<file path="src/rtl/pipe_stage_reg_pkg.sv">
// Shared definitions for the pipeline stage register.
//   stage_state_t : occupancy of the stage (EMPTY / ONE / TWO entries held)
//   INSTR_W, PC_W, DATA_W : field widths of the default payload
//     {instr, pc4, aluout, writedata}
package pipe_stage_reg_pkg;

  localparam int INSTR_W = 32;
  localparam int PC_W    = 32;
  localparam int DATA_W  = 32;

  // Default payload width: instr + pc4 + aluout + writedata
  localparam int PAYLOAD_W = INSTR_W + PC_W + 2 * DATA_W;

  typedef enum logic [1:0] {
    EMPTY = 2'd0,
    ONE   = 2'd1,
    TWO   = 2'd2
  } stage_state_t;

endpackage

</file>
<file path="src/rtl/sat_counter.sv">
// Saturating up-counter.
//   clk, reset : clock, asynchronous active-high reset
//   inc        : count up by one this cycle (ignored once saturated)
//   clr        : synchronous clear (wins over inc)
//   cnt        : current count, sticks at all-ones
module sat_counter #(
  parameter int CNT_W = 16
) (
  input  logic             clk,
  input  logic             reset,
  input  logic             inc,
  input  logic             clr,
  output logic [CNT_W-1:0] cnt
);

  always_ff @(posedge clk or posedge reset) begin
    if (reset)                  cnt <= '0;
    else if (clr)               cnt <= '0;
    else if (inc && cnt != '1)  cnt <= cnt + 1'b1;
  end

endmodule

</file>
<file path="src/rtl/pipe_stage_reg.sv">
// Two-entry skid-buffered pipeline stage register.
//   clk, reset          : clock, asynchronous active-high reset
//   flush               : squash everything held, next cycle the stage is empty
//   in_valid/in_data    : upstream offer
//   in_ready            : registered accept; low only while both entries are full
//   out_valid/out_data  : downstream payload, taken straight from the main register
//   out_ready           : downstream consume
//   stall_cnt           : saturating count of cycles the upstream was blocked
// The main register is kept at zero whenever it is not live so that an
// empty stage presents a nop downstream.
module pipe_stage_reg
  import pipe_stage_reg_pkg::*;
#(
  parameter int WIDTH = PAYLOAD_W,
  parameter int CNT_W = 16
) (
  input  logic             clk,
  input  logic             reset,
  input  logic             flush,
  input  logic             in_valid,
  input  logic [WIDTH-1:0] in_data,
  output logic             in_ready,
  output logic             out_valid,
  output logic [WIDTH-1:0] out_data,
  input  logic             out_ready,
  output logic [CNT_W-1:0] stall_cnt
);

  stage_state_t     state, state_nxt;
  logic [WIDTH-1:0] main_q, main_nxt;
  logic [WIDTH-1:0] skid_q, skid_nxt;
  logic             ready_nxt;
  logic             in_fire, out_fire;

  assign in_fire  = in_valid & in_ready;
  assign out_fire = out_valid & out_ready;

  assign out_valid = (state != EMPTY);
  assign out_data  = main_q;

  always_ff @(posedge clk or posedge reset) begin
    if (reset) begin
      state    <= EMPTY;
      main_q   <= '0;
      skid_q   <= '0;
      in_ready <= 1'b0;
    end else begin
      state    <= state_nxt;
      main_q   <= main_nxt;
      skid_q   <= skid_nxt;
      in_ready <= ready_nxt;
    end
  end

  always_comb begin
    state_nxt = state;
    main_nxt  = main_q;
    skid_nxt  = skid_q;
    if (flush) begin
      // flush beats any same-cycle transfer; an accepted input is dropped
      state_nxt = EMPTY;
      main_nxt  = '0;
      skid_nxt  = '0;
    end else begin
      unique case (state)
        EMPTY: begin
          if (in_fire) begin
            main_nxt  = in_data;
            state_nxt = ONE;
          end
        end
        ONE: begin
          if (in_fire && out_fire) begin
            main_nxt = in_data;
          end else if (in_fire) begin
            skid_nxt  = in_data;
            state_nxt = TWO;
          end else if (out_fire) begin
            main_nxt  = '0;
            state_nxt = EMPTY;
          end
        end
        TWO: begin
          // in_ready is low here, so only the drain side can move
          if (out_fire) begin
            main_nxt  = skid_q;
            skid_nxt  = '0;
            state_nxt = ONE;
          end
        end
        default: begin
          state_nxt = EMPTY;
          main_nxt  = '0;
          skid_nxt  = '0;
        end
      endcase
    end
    // registered ready derived from the next state: no out_ready -> in_ready path
    ready_nxt = (state_nxt != TWO);
  end

  sat_counter #(.CNT_W(CNT_W)) u_stall_cnt (
    .clk   (clk),
    .reset (reset),
    .inc   (in_valid & ~in_ready),
    .clr   (1'b0),
    .cnt   (stall_cnt)
  );

endmodule

</file>
<file path="config.mk">
export PLATFORM = ihp-sg13g2
export DESIGN_NAME = pipe_stage_reg
export DESIGN_NICKNAME = d
export VERILOG_FILES = /design/src/rtl/pipe_stage_reg_pkg.sv /design/src/rtl/sat_counter.sv /design/src/rtl/pipe_stage_reg.sv
export SDC_FILE = /design/constraint.sdc
export NUM_CORES = 1
export LEC_CHECK = 0
export BUFFER_PORTS_ARGS = -buffer_cell sg13g2_buf_2
export CAP_MARGIN = 40
export CORE_UTILIZATION = 50
export DETAILED_ROUTE_END_ITERATION = 8
export GPL_TIMING_DRIVEN = 0
export PLACE_DENSITY_LB_ADDON = 0.15
export SYNTH_ARGS = -nofsm -noshare
export SYNTH_HDL_FRONTEND = slang
export SYNTH_SLANG_ARGS = --single-unit
</file>
<file path="constraint.sdc">
create_clock -name clk -period 16.25 [get_ports clk]
set_input_delay 3.25 -clock clk [delete_from_list [all_inputs] [get_ports clk]]
set_output_delay 3.25 -clock clk [all_outputs]
set_load 0.02 [all_outputs]
</file>
### Yosys cells after proc, flatten, opt, wreduce, memory -nomap -nowiden

Cells that the tools add are included.

| storage, ports and cells | value |
|---|---|
| register bits after elaboration | 275 |
| input bits | 133 |
| output and inout bits | 146 |
| logic and storage cells | 44 |

| cells by class | value |
|---|---|
| $add $sub $neg | 1 |
| eq/ne operators | 11 |
| multiplexer cells | 17 |
| bitwise operators | 4 |
| reductions and logical operators | 6 |

Operators with widths:

| kind | number |
|---|---|
| $mux W128 | 8 |
| $pmux W128 S3 | 2 |
| $add A16 B1 Y16 const B | 1 |
| $ne A16 B16 Y1 const B | 1 |
| $mux W2 | 6 |
| $ne A3 B3 Y1 const B | 4 |
| $ne A4 B4 Y1 const B | 2 |
| $reduce_and A4 Y1 | 2 |
| $pmux W2 S3 | 1 |
| $ne A2 B2 Y1 const B | 2 |
| $and A1 B1 Y1 | 3 |
| $eq A2 B1 Y1 const B | 1 |
| $eq A2 B2 Y1 const B | 1 |
| $logic_and A1 B1 Y1 | 2 |
| $logic_not A2 Y1 | 1 |
| $reduce_bool A2 Y1 | 1 |
| $not A1 Y1 | 1 |

### Longest topological paths before layout

Gate-level depths: netlist of the first run.

| logic depth | value |
|---|---|
| depth after elaboration | 8 |
| mapped depth | 8 |
| depth with buffers taken out | 4 |

### Cells and area by module

A second synthesis of the first run with hierarchy kept.

| unflattened totals | value |
|---|---|
| cell total of the unflattened synthesis | 1429 |
| area, all modules | 25951.9 um^2 |

By module, submodules not included:

| module | instances | cells an instance | area an instance (um^2) | seq. area each (um^2) |
|---|---|---|---|---|
| pipe_stage_reg | 1 | 1332 | 24389.7 | 12688.1 |
| sat_counter | 1 | 97 | 1562.2 | 783.8 |

### Least setup slack after synthesis of the first run

No wires, ideal clock.

| timing | value |
|---|---|
| path kind | input port to flip-flop |
| start | in out_ready |
| end | reg skid_q[0] |
| library setup time | 0.122 ns |
| arrival | 3.987 ns |
| required time | 16.128 ns |
| slack | 12.142 ns |
| stages | 7 |
| path buffers | 3 |
| cell sequence | buf_2 inv_1 a21o_1 a21oi_2 buf_4 buf_4 mux2_1 |

| between the ends | value |
|---|---|
| word-level cells in the longest chain between the ends | 4 |
| elaborated cells between the ends (all ways) | 5 |
| classes of those cells | 2 x eq/ne; 1 x bitwise; 2 x reduce/logical |

Ends and longest elaborated chain:

| element | RTL line | RTL |
|---|---|---|
| start, declared | pipe_stage_reg.sv:25 | `input logic out_ready,` |
| $and A1 B1 Y1 (*) | pipe_stage_reg.sv:36 | `assign out_fire = out_valid & out_ready;` |
| $logic_and A1 B1 Y1 | pipe_stage_reg.sv:73 | `if (in_fire && out_fire) begin` |
| $ne A3 B3 Y1 (no source line) | - |  |
| $reduce_and A4 Y1 (no source line) (*) | - |  |
| end signal, assigned | pipe_stage_reg.sv:50 | `skid_q <= skid_nxt;` |
| end, declared | pipe_stage_reg.sv:31 | `logic [WIDTH-1:0] skid_q, skid_nxt;` |

Every way passes the cells marked *; elsewhere a longest branch is shown, timed or not.
A chain may end at the register's enable or synchronous reset.

### Worst setup path in the final report of the first run

| timing | value |
|---|---|
| start | in in_valid |
| end | reg main_q[8], in the netlist out_data[8] |

| between the ends | value |
|---|---|
| word-level cells in the longest chain between the ends | 5 |
| elaborated cells between the ends (all ways) | 9 |
| classes of those cells | 3 x eq/ne; 3 x mux; 1 x bitwise; 2 x reduce/logical |

Ends and longest elaborated chain:

| element | RTL line | RTL |
|---|---|---|
| start, declared | pipe_stage_reg.sv:20 | `input logic in_valid,` |
| $and A1 B1 Y1 (*) | pipe_stage_reg.sv:35 | `assign in_fire = in_valid & in_ready;` |
| $logic_and A1 B1 Y1 | pipe_stage_reg.sv:73 |  |
| $mux W128 | pipe_stage_reg.sv:73 |  |
| $pmux W128 S3 | pipe_stage_reg.sv:65 | `unique case (state)` |
| $mux W128 | pipe_stage_reg.sv:59 | `if (flush) begin` |
| end signal, assigned | pipe_stage_reg.sv:49 | `main_q <= main_nxt;` |
| end, declared | pipe_stage_reg.sv:30 | `logic [WIDTH-1:0] main_q, main_nxt;` |

Marked as above.

==> results of run 1 <==
[critical path, delay by kind of cell]
| family | cells | cell delay [ps] |
|---|---|---|
| AOI/OAI and AO/OA | 1 | 130 |
| buffers and inverters | 6 | 1110 |
| muxes | 1 | 220 |
| and+or+nand+nor | 2 | 290 |
[cells in the mapped netlist]
master / instances / area [um^2]
xnor2_1: 6 / 87.09
a22oi_1: 98 / 1063
nand4_1: 8 / 87.09
buf_16: 2 / 90.72
buf_1: 13 / 94.35
and3_1: 3 / 38.10
a21oi_2: 1 / 14.52
nand3b_1: 1 / 12.70
mux2_1: 145 / 2631
buf_8: 26 / 613.3
buf_4: 18 / 261.3
inv_1: 134 / 729.4
a21oi_1: 25 / 226.8
nand2b_1: 22 / 199.6
nand2_1: 9 / 65.32
nor2_1: 10 / 72.58
nor4_1: 1 / 10.89
a21o_1: 2 / 25.40
nor3_2: 2 / 32.66
dfrbpq_1: 275 / 13470
and2_1: 159 / 1442
o21ai_1: 151 / 1370
nor2b_1: 2 / 18.14
buf_2: 28 / 254.0
or2_2: 1 / 10.89
a221oi_1: 1 / 14.52
nand3_1: 18 / 163.3
and4_1: 2 / 29.03
or2_1: 2 / 18.14
[power by group]
group | switching [mW] | total (mW) | internal, mW
Clock | 0.202 | 0.609 | 0.406
Sequential | 0.0145 | 0.984 | 0.970
Combinational | 0.0857 | 0.158 | 0.0721
Total | 0.302 | 1.75 | 1.45
[area by class of cell]
class | count | area (um^2) | area share (%)
plain buffers | 87 | 1314 | 4.590
flip-flops and latches | 275 | 13470 | 47.07
inverters | 134 | 729.4 | 2.549
clock buffers | 50 | 2072 | 7.240
repair buffers | 399 | 3397 | 11.87
multi-input cells | 669 | 7637 | 26.68
[sequential cells by signal, summed over array words and instances, names as in the netlist]
register	cells
u_stall_cnt.cnt	16
out_data	128
in_ready	1
state	2
skid_q	128
[final timing paths]
kind | startpoint | end | cells after the start
setup / recovery | in_valid | out_data[8]$_DFFE_PP0P_ | 10
hold / removal | u_stall_cnt.cnt[9]$_DFFE_PP0P_ | u_stall_cnt.cnt[9]$_DFFE_PP0P_ | 1
setup reg to reg | in_ready$_DFF_PP0_ | out_data[8]$_DFFE_PP0P_ | 9
hold reg to reg | u_stall_cnt.cnt[9]$_DFFE_PP0P_ | u_stall_cnt.cnt[9]$_DFFE_PP0P_ | 1
max in group asynchronous | reset | u_stall_cnt.cnt[3]$_DFFE_PP0P_ | 7
min in group asynchronous | reset | skid_q[94]$_DFFE_PP0P_ | 3
[through the flow]
step | power (mW) | instances
detailed placement | 1.150 | 1564
global route | 1.795 | 1614
CTS | 1.756 | 1614
global placement | 1.156 | 1441
floorplan | 1.095 | 1165
finish | 1.751 | 1614
[per-layer routing]
| metal | routed length [um] | track usage [%] | vias to the layer above |
|---|---|---|---|
| Metal2 | 27870 | 26.70 | 4612 |
| Metal4 | 777 | 0.2151 | 6 |
| Metal5 | 38 | 0 | - |
| Metal1 | - | - | 5064 |
| Metal3 | 24290 | 18.20 | 111 |
[kinds of logic (layout without fill, tap and decap cells)]
kind of cell / Yosys count / after routing / synth area share, %
AND/OR/NAND/NOR: 240 / 240 / 9.508
multiplexers: 145 / 145 / 11.37
flip-flops: 275 / 275 / 58.20
buffers and inverters: 221 / 670 / 8.826
AO/OA/AOI/OAI: 278 / 278 / 11.73
XOR/XNOR: 6 / 6 / 0.3762
==> impl_table.tex, run 1 <==
\begin{tabular}{lr}
\hline
Metric & Value \\
\hline
\multicolumn{2}{l}{\textbf{Status}} \\
Status & finished, final reports clean \\
\multicolumn{2}{l}{\textbf{Timing}} \\
Highest achievable clock rate & $\sim$0.21 GHz \\
Worst Hold Slack & around 290 ps \\
Aggregate negative setup slack & 0 ps \\
Pins Over Slew Limit & 0 \\
Worst Clk Skew & 6.181 ps \\
Slew @ Worst Pin & 571.0 ps \\
Final setup vio count & 0 \\
Post-route minimum period & 4820 ps \\
Worst setup margin & around 11,000 ps \\
Slew Limit Headroom & 77.23\% \\
Total count of hold-check failures in the final report & 0 \\
Setup repair after global routing missed its margin & no \\
Portion of the clock cycle consumed by the worst path in the final layout & 29.66\% \\
Number of max-fanout violations in the final report & 0 \\
\multicolumn{2}{l}{\textbf{Drt}} \\
Wire length per cell & about 33 um \\
DR DRC count & 0 \\
DR vias/cell & 6.068 \\
Pre-Repair DR Iteration Count & 4 \\
DR vias & 9,793 \\
Routed WL & 52.97 mm \\
Initial DRC Count & around 460 \\
DRT antenna net count & 0 \\
\multicolumn{2}{l}{\textbf{Finish}} \\
Fill count & 2,259 \\
Share of final-layout standard cells stronger than drive strength 1 & 25.03\% \\
Area overhead of the layout relative to synthesis & 23.62\% \\
Number of diodes & 0 \\
Commonest non-fill, non-tap cells in the layout & 304 x buf\_2, 275 x dfrbpq\_1, 159 x and2\_1 \\
Most common library cell in the layout ignoring fill and taps & buf\_2 \\
Design Area, Final & 0.02862 mm\^{}2 \\
NumNets Final & approximately 1,700 \\
Fraction of the core area covered by cells at the end of the flow & between 60\% and 70\% \\
\multicolumn{2}{l}{\textbf{Die}} \\
Die height & 250.2 um \\
Starting density of the core & 50.97\% \\
Number of primary I/O pins & 279 \\
Core footprint & around 0.045 mm\^{}2 \\
Well Taps & 0 \\
Overall die width & 250.2 um \\
Area enclosed by the die boundary & about 0.063 mm\^{}2 \\
Number of placement rows & 56 \\
\multicolumn{2}{l}{\textbf{Synth}} \\
Register area share after synthesis & 58.20\% \\
Synthesized area & 0.02315 mm\^{}2 \\
Synthesized flop and latch total & 275 \\
Yosys synthesis warning count & 1 \\
Number of standard cells after synthesis & 1,165 \\
Count of distinct cell types in the synthesized netlist & 29 \\
Post-Synthesis Net Count & 1,298 \\
Mean cell area of the mapped netlist & 19.87 um\^{}2 \\
\multicolumn{2}{l}{\textbf{Worst setup path}} \\
Arrival time at the worst endpoint & approximately 5000 ps \\
Worst setup SP type & input port \\
Critical Path, Cell by Cell & buf\_2, nand3b\_1, a22oi\_1, or2\_2, buf\_8, buf\_16, buf\_1, buf\_16, buf\_1, mux2\_1 \\
Endpoint type of the worst setup path & flip-flop \\
Slowest cell on the critical path & buf\_1 \\
Required time at the worst-slack endpoint & 16,430 ps \\
FF-to-FF setup slack & 14,180 ps \\
Worst stage delay on the critical path & around 440 ps \\
Worst setup path category & input port to flip-flop \\
Critical path peak fanout & 8 \\
\multicolumn{2}{l}{\textbf{Place}} \\
Routability cong. & roughly 0.53 \\
Placed Area & 0.02655 mm\^{}2 \\
Total half-perimeter wirelength after legalization and detailed placement & between 40 and 50 mm \\
Pre-CTS setup slack & 11,120 ps \\
Number of buffer cells added on primary ports & 276 \\
\multicolumn{2}{l}{\textbf{Global route}} \\
Remaining global-route overflow & 0 \\
Global-route wire length before repair & 79.65 mm \\
Pin count of the biggest net entering global routing & 9 \\
Vias in the first global route & 10,835 \\
Number of antenna violations at the first check in global routing & 0 \\
GR Util All Layers & 11.08\% \\
\multicolumn{2}{l}{\textbf{Clock network}} \\
Post-CTS setup buffer count & 0 \\
Clk pin slew, worst setup/hold paths & 30 ps \\
CTS tree & built \\
Buffer type at the clock tree root & buf\_8 \\
Total clock buffers created by CTS & 44 \\
Number of instances resized during post-cts repair & 0 \\
Clock net sink count & $\sim$280 \\
Clock latency on the worst-skew pair & 310 ps \\
Htree depth & 3 \\
Number of hold buffers added after CTS & 0 \\
Max Root-Sink Buffers & 3 \\
\multicolumn{2}{l}{\textbf{Power}} \\
Maximum VDD drop & 0.001047 V \\
Cell Pwr Density & 61.18 mW/mm\^{}2 \\
Leakage power of the design & 1262 nW \\
\multicolumn{2}{l}{\textbf{Min path}} \\
Worst hold-check path type & flip-flop to flip-flop \\
\multicolumn{2}{l}{\textbf{Job}} \\
Maximum Capacitance Violations & 0 \\
\hline
\end{tabular}
Power figures use the tool's default switching activity.
==> run 2, diff against run 1 <==
- clock period: 16.25 -> 5 ns (I/O delays scaled with it)
==> run 2 against run 1 <==
- clock power rose to 3.3 times the previous value
- highest routed layer unchanged
- final area about the same
- worst setup slack lost 9000 ps
- critical endpoint is now out_data[125]$_DFFE_PP0P_
==> impl_table.tex, run 2 (synthesis gave the netlist of run 1 again) <==
\begin{tabular}{lr}
\hline
Metric & Value \\
\hline
\multicolumn{2}{l}{\textbf{Worst setup path}} \\
First element of the critical path & in\_valid \\
Instance count on the critical path & 10 (unchanged) \\
Startpoint of the worst-slack reg-to-reg timing path & in\_ready\$\_DFF\_PP0\_ \\
Slowest cell on the critical path & buf\_1 \\
Endpoint type of the worst setup path & flip-flop \\
CP bufs+invs & 6 (unchanged) \\
Required time at the worst-slack endpoint & 5180 ps (-11,250 ps) \\
Worst setup SP type & input port \\
Worst setup path category & input port to flip-flop \\
Arrival time at the worst endpoint & 2730 ps (-2270 ps) \\
FF-to-FF setup slack & 2940 ps (-11,240 ps) \\
Critical path peak fanout & 8 (unchanged) \\
Capture point of the critical path & out\_data[125]\$\_DFFE\_PP0P\_ \\
CP top delay family & buffers and inverters \\
Critical Path, Cell by Cell & buf\_2, nand3b\_1, a22oi\_1, or2\_2, buf\_8, buf\_16, buf\_1, buf\_16, buf\_1, mux2\_1 \\
Reg-to-reg endpoint & out\_data[125]\$\_DFFE\_PP0P\_ \\
Length in cells of the worst reg-to-reg path & 9 (unchanged) \\
Worst stage delay on the critical path & 420 ps (-20 ps) \\
\multicolumn{2}{l}{\textbf{Global route}} \\
Pin count of the biggest net entering global routing & 9 (unchanged) \\
Remaining global-route overflow & 0 (unchanged) \\
Number of antenna violations at the first check in global routing & 0 (unchanged) \\
Global-route wire length before repair & 79.44 mm (-0.27\%) \\
GR Util All Layers & 11.07\% (about the same) \\
Vias in the first global route & 10,655 (-1.7\%) \\
\multicolumn{2}{l}{\textbf{Clock network}} \\
Max Root-Sink Buffers & 3 (unchanged) \\
Clk pin slew, worst setup/hold paths & 30 ps (about the same) \\
Htree depth & 3 (unchanged) \\
Clock latency on the worst-skew pair & 310 ps (about the same) \\
Total clock buffers created by CTS & 44 (unchanged) \\
Number of instances resized during post-cts repair & 0 (unchanged) \\
Number of hold buffers added after CTS & 0 (unchanged) \\
Buffer type at the clock tree root & buf\_8 \\
CTS tree & built \\
Post-CTS setup buffer count & 0 (unchanged) \\
Clock net sink count & 275 (unchanged) \\
\multicolumn{2}{l}{\textbf{Timing}} \\
Worst Hold Slack & 294.7 ps (+2.752 ps) \\
Portion of the clock cycle consumed by the worst path in the final layout & between 50\% and 60\% \\
Post-route minimum period & 2546 ps \\
Worst Clk Skew & 6.881 ps (+0.6996 ps) \\
Slew @ Worst Pin & 547.9 ps (-23.09 ps) \\
Setup repair after global routing missed its margin & no \\
Number of max-fanout violations in the final report & 0 (unchanged) \\
Highest achievable clock rate & 0.3928 GHz \\
Slew Limit Headroom & 78.15\% (+0.92 points) \\
Total count of hold-check failures in the final report & 0 (unchanged) \\
Aggregate negative setup slack & 0 ps (unchanged) \\
Final setup vio count & 0 (unchanged) \\
Pins Over Slew Limit & 0 (unchanged) \\
\multicolumn{2}{l}{\textbf{Job}} \\
Maximum Capacitance Violations & 0 (unchanged) \\
\multicolumn{2}{l}{\textbf{Finish}} \\
Commonest non-fill, non-tap cells in the layout & 304 x buf\_2, 275 x dfrbpq\_1, 159 x and2\_1 \\
Share of final-layout standard cells stronger than drive strength 1 & 25.08\% (+0.046 points) \\
Area overhead of the layout relative to synthesis & 23.66\% (about the same) \\
Number of diodes & 0 (unchanged) \\
Most common library cell in the layout ignoring fill and taps & buf\_2 \\
Fill count & 2,232 (-1.2\%) \\
Register area & 0.01347 mm\^{}2 (unchanged) \\
Design Area, Final & 0.02863 mm\^{}2 (about the same) \\
Fraction of the core area covered by cells at the end of the flow & 63.04\% (about the same) \\
NumNets Final & 1,744 (+0.057\%) \\
Multi-input gate area in the final layout & 0.007637 mm\^{}2 (unchanged) \\
\multicolumn{2}{l}{\textbf{Drt}} \\
Metal2 Wirelength & 27.93 mm (+0.20\%) \\
Metal4 WL & 1.063 mm (+37\%) \\
Wire length per cell & 32.83 um (about the same) \\
Highest layer used for signal routing & Metal5 \\
Metal3 layer wire length in the routed design & 23.99 mm (-1.2\%) \\
Initial DRC Count & 521 (+12\%) \\
DR vias/cell & 6.163 (+1.6\%) \\
Pre-Repair DR Iteration Count & 5 (+1) \\
DR vias & 9,953 (+1.6\%) \\
DR DRC count & 0 (unchanged) \\
Routed WL & 53.01 mm (about the same) \\
DRT antenna net count & 0 (unchanged) \\
\multicolumn{2}{l}{\textbf{Power}} \\
Final total power & 5.700 mW (+230\%) \\
Leakage power of the design & 1268 nW (+0.52\%) \\
Cell Pwr Density & 199.1 mW/mm\^{}2 (+230\%) \\
Maximum VDD drop & 0.003610 V (+240\%) \\
\multicolumn{2}{l}{\textbf{Place}} \\
Routability cong. & 0.5263 (-1.3\%) \\
Total half-perimeter wirelength after legalization and detailed placement & 40.99 mm (about the same) \\
Number of buffer cells added on primary ports & 276 (unchanged) \\
Placed Area & 0.02656 mm\^{}2 (about the same) \\
\multicolumn{2}{l}{\textbf{Die}} \\
Number of primary I/O pins & 279 (unchanged) \\
Die height & 250.2 um (unchanged) \\
Overall die width & 250.2 um (unchanged) \\
Area enclosed by the die boundary & 0.06259 mm\^{}2 (unchanged) \\
Well Taps & 0 (unchanged) \\
Core footprint & 0.04542 mm\^{}2 (unchanged) \\
Starting density of the core & 50.97\% (unchanged) \\
Number of placement rows & 56 (unchanged) \\
\multicolumn{2}{l}{\textbf{Status}} \\
Status & finished, final reports clean \\
\multicolumn{2}{l}{\textbf{Min path}} \\
Worst hold-check path type & flip-flop to flip-flop \\
\hline
\end{tabular}
run 2: area by class of cell:
class | instances | share of cell area, %
inverter | 134 | 2.554
multi-input combinational | 669 | 26.67
timing repair buffer | 400 | 11.89
clock buffer | 50 | 7.237
sequential | 275 | 47.06
buffer | 87 | 4.588
run 2: metrics by stage:
step | cells | setup slack (ps)
after global routing | 1615 | 2315
after detailed placement | 1565 | 2109
after CTS | 1615 | 2427
after floorplan | 1165 | 1445
after global placement | 1441 | 352.4
final | 1615 | 2454
run 2: routing by layer:
layer / vias to the layer above / track usage [%]
Metal1: 5073 / -
Metal2: 4721 / 27.08
Metal5: - / 0
Metal3: 157 / 18.04
Metal4: 2 / 0
run 2: worst reg2reg max path, stage delays in order, from the launching register on:
cell	delay, ps
dfrbpq_1	280
nand3b_1	220
a22oi_1	130
or2_2	120
buf_8	70
buf_16	70
buf_1	420
buf_16	200
buf_1	220
mux2_1	210
run 2: how the worst min path moves through the flow:
stage / end / cells past startpoint / start / slack [ps]
2_1_floorplan: skid_q[62]$_DFFE_PP0P_ / 1 / skid_q[62]$_DFFE_PP0P_ / 300
3_3_place_gp: u_stall_cnt.cnt[10]$_DFFE_PP0P_ / 1 / u_stall_cnt.cnt[10]$_DFFE_PP0P_ / 280
3_5_place_dp: out_data[65]$_DFFE_PP0P_ / 2 / out_data[65]$_DFFE_PP0P_ / 290
4_1_cts: out_data[57]$_DFFE_PP0P_ / 2 / out_data[57]$_DFFE_PP0P_ / 300
5_1_grt: out_data[6]$_DFFE_PP0P_ / 2 / out_data[6]$_DFFE_PP0P_ / 310
6_report: out_data[123]$_DFFE_PP0P_ / 2 / out_data[123]$_DFFE_PP0P_ / 290
run 2: power by group:
part	total [mW]	switching (mW)	internal [mW]
clock network	1.99	0.668	1.32
logic	0.515	0.280	0.234
registers	3.20	0.0467	3.15
total	5.70	0.994	4.70
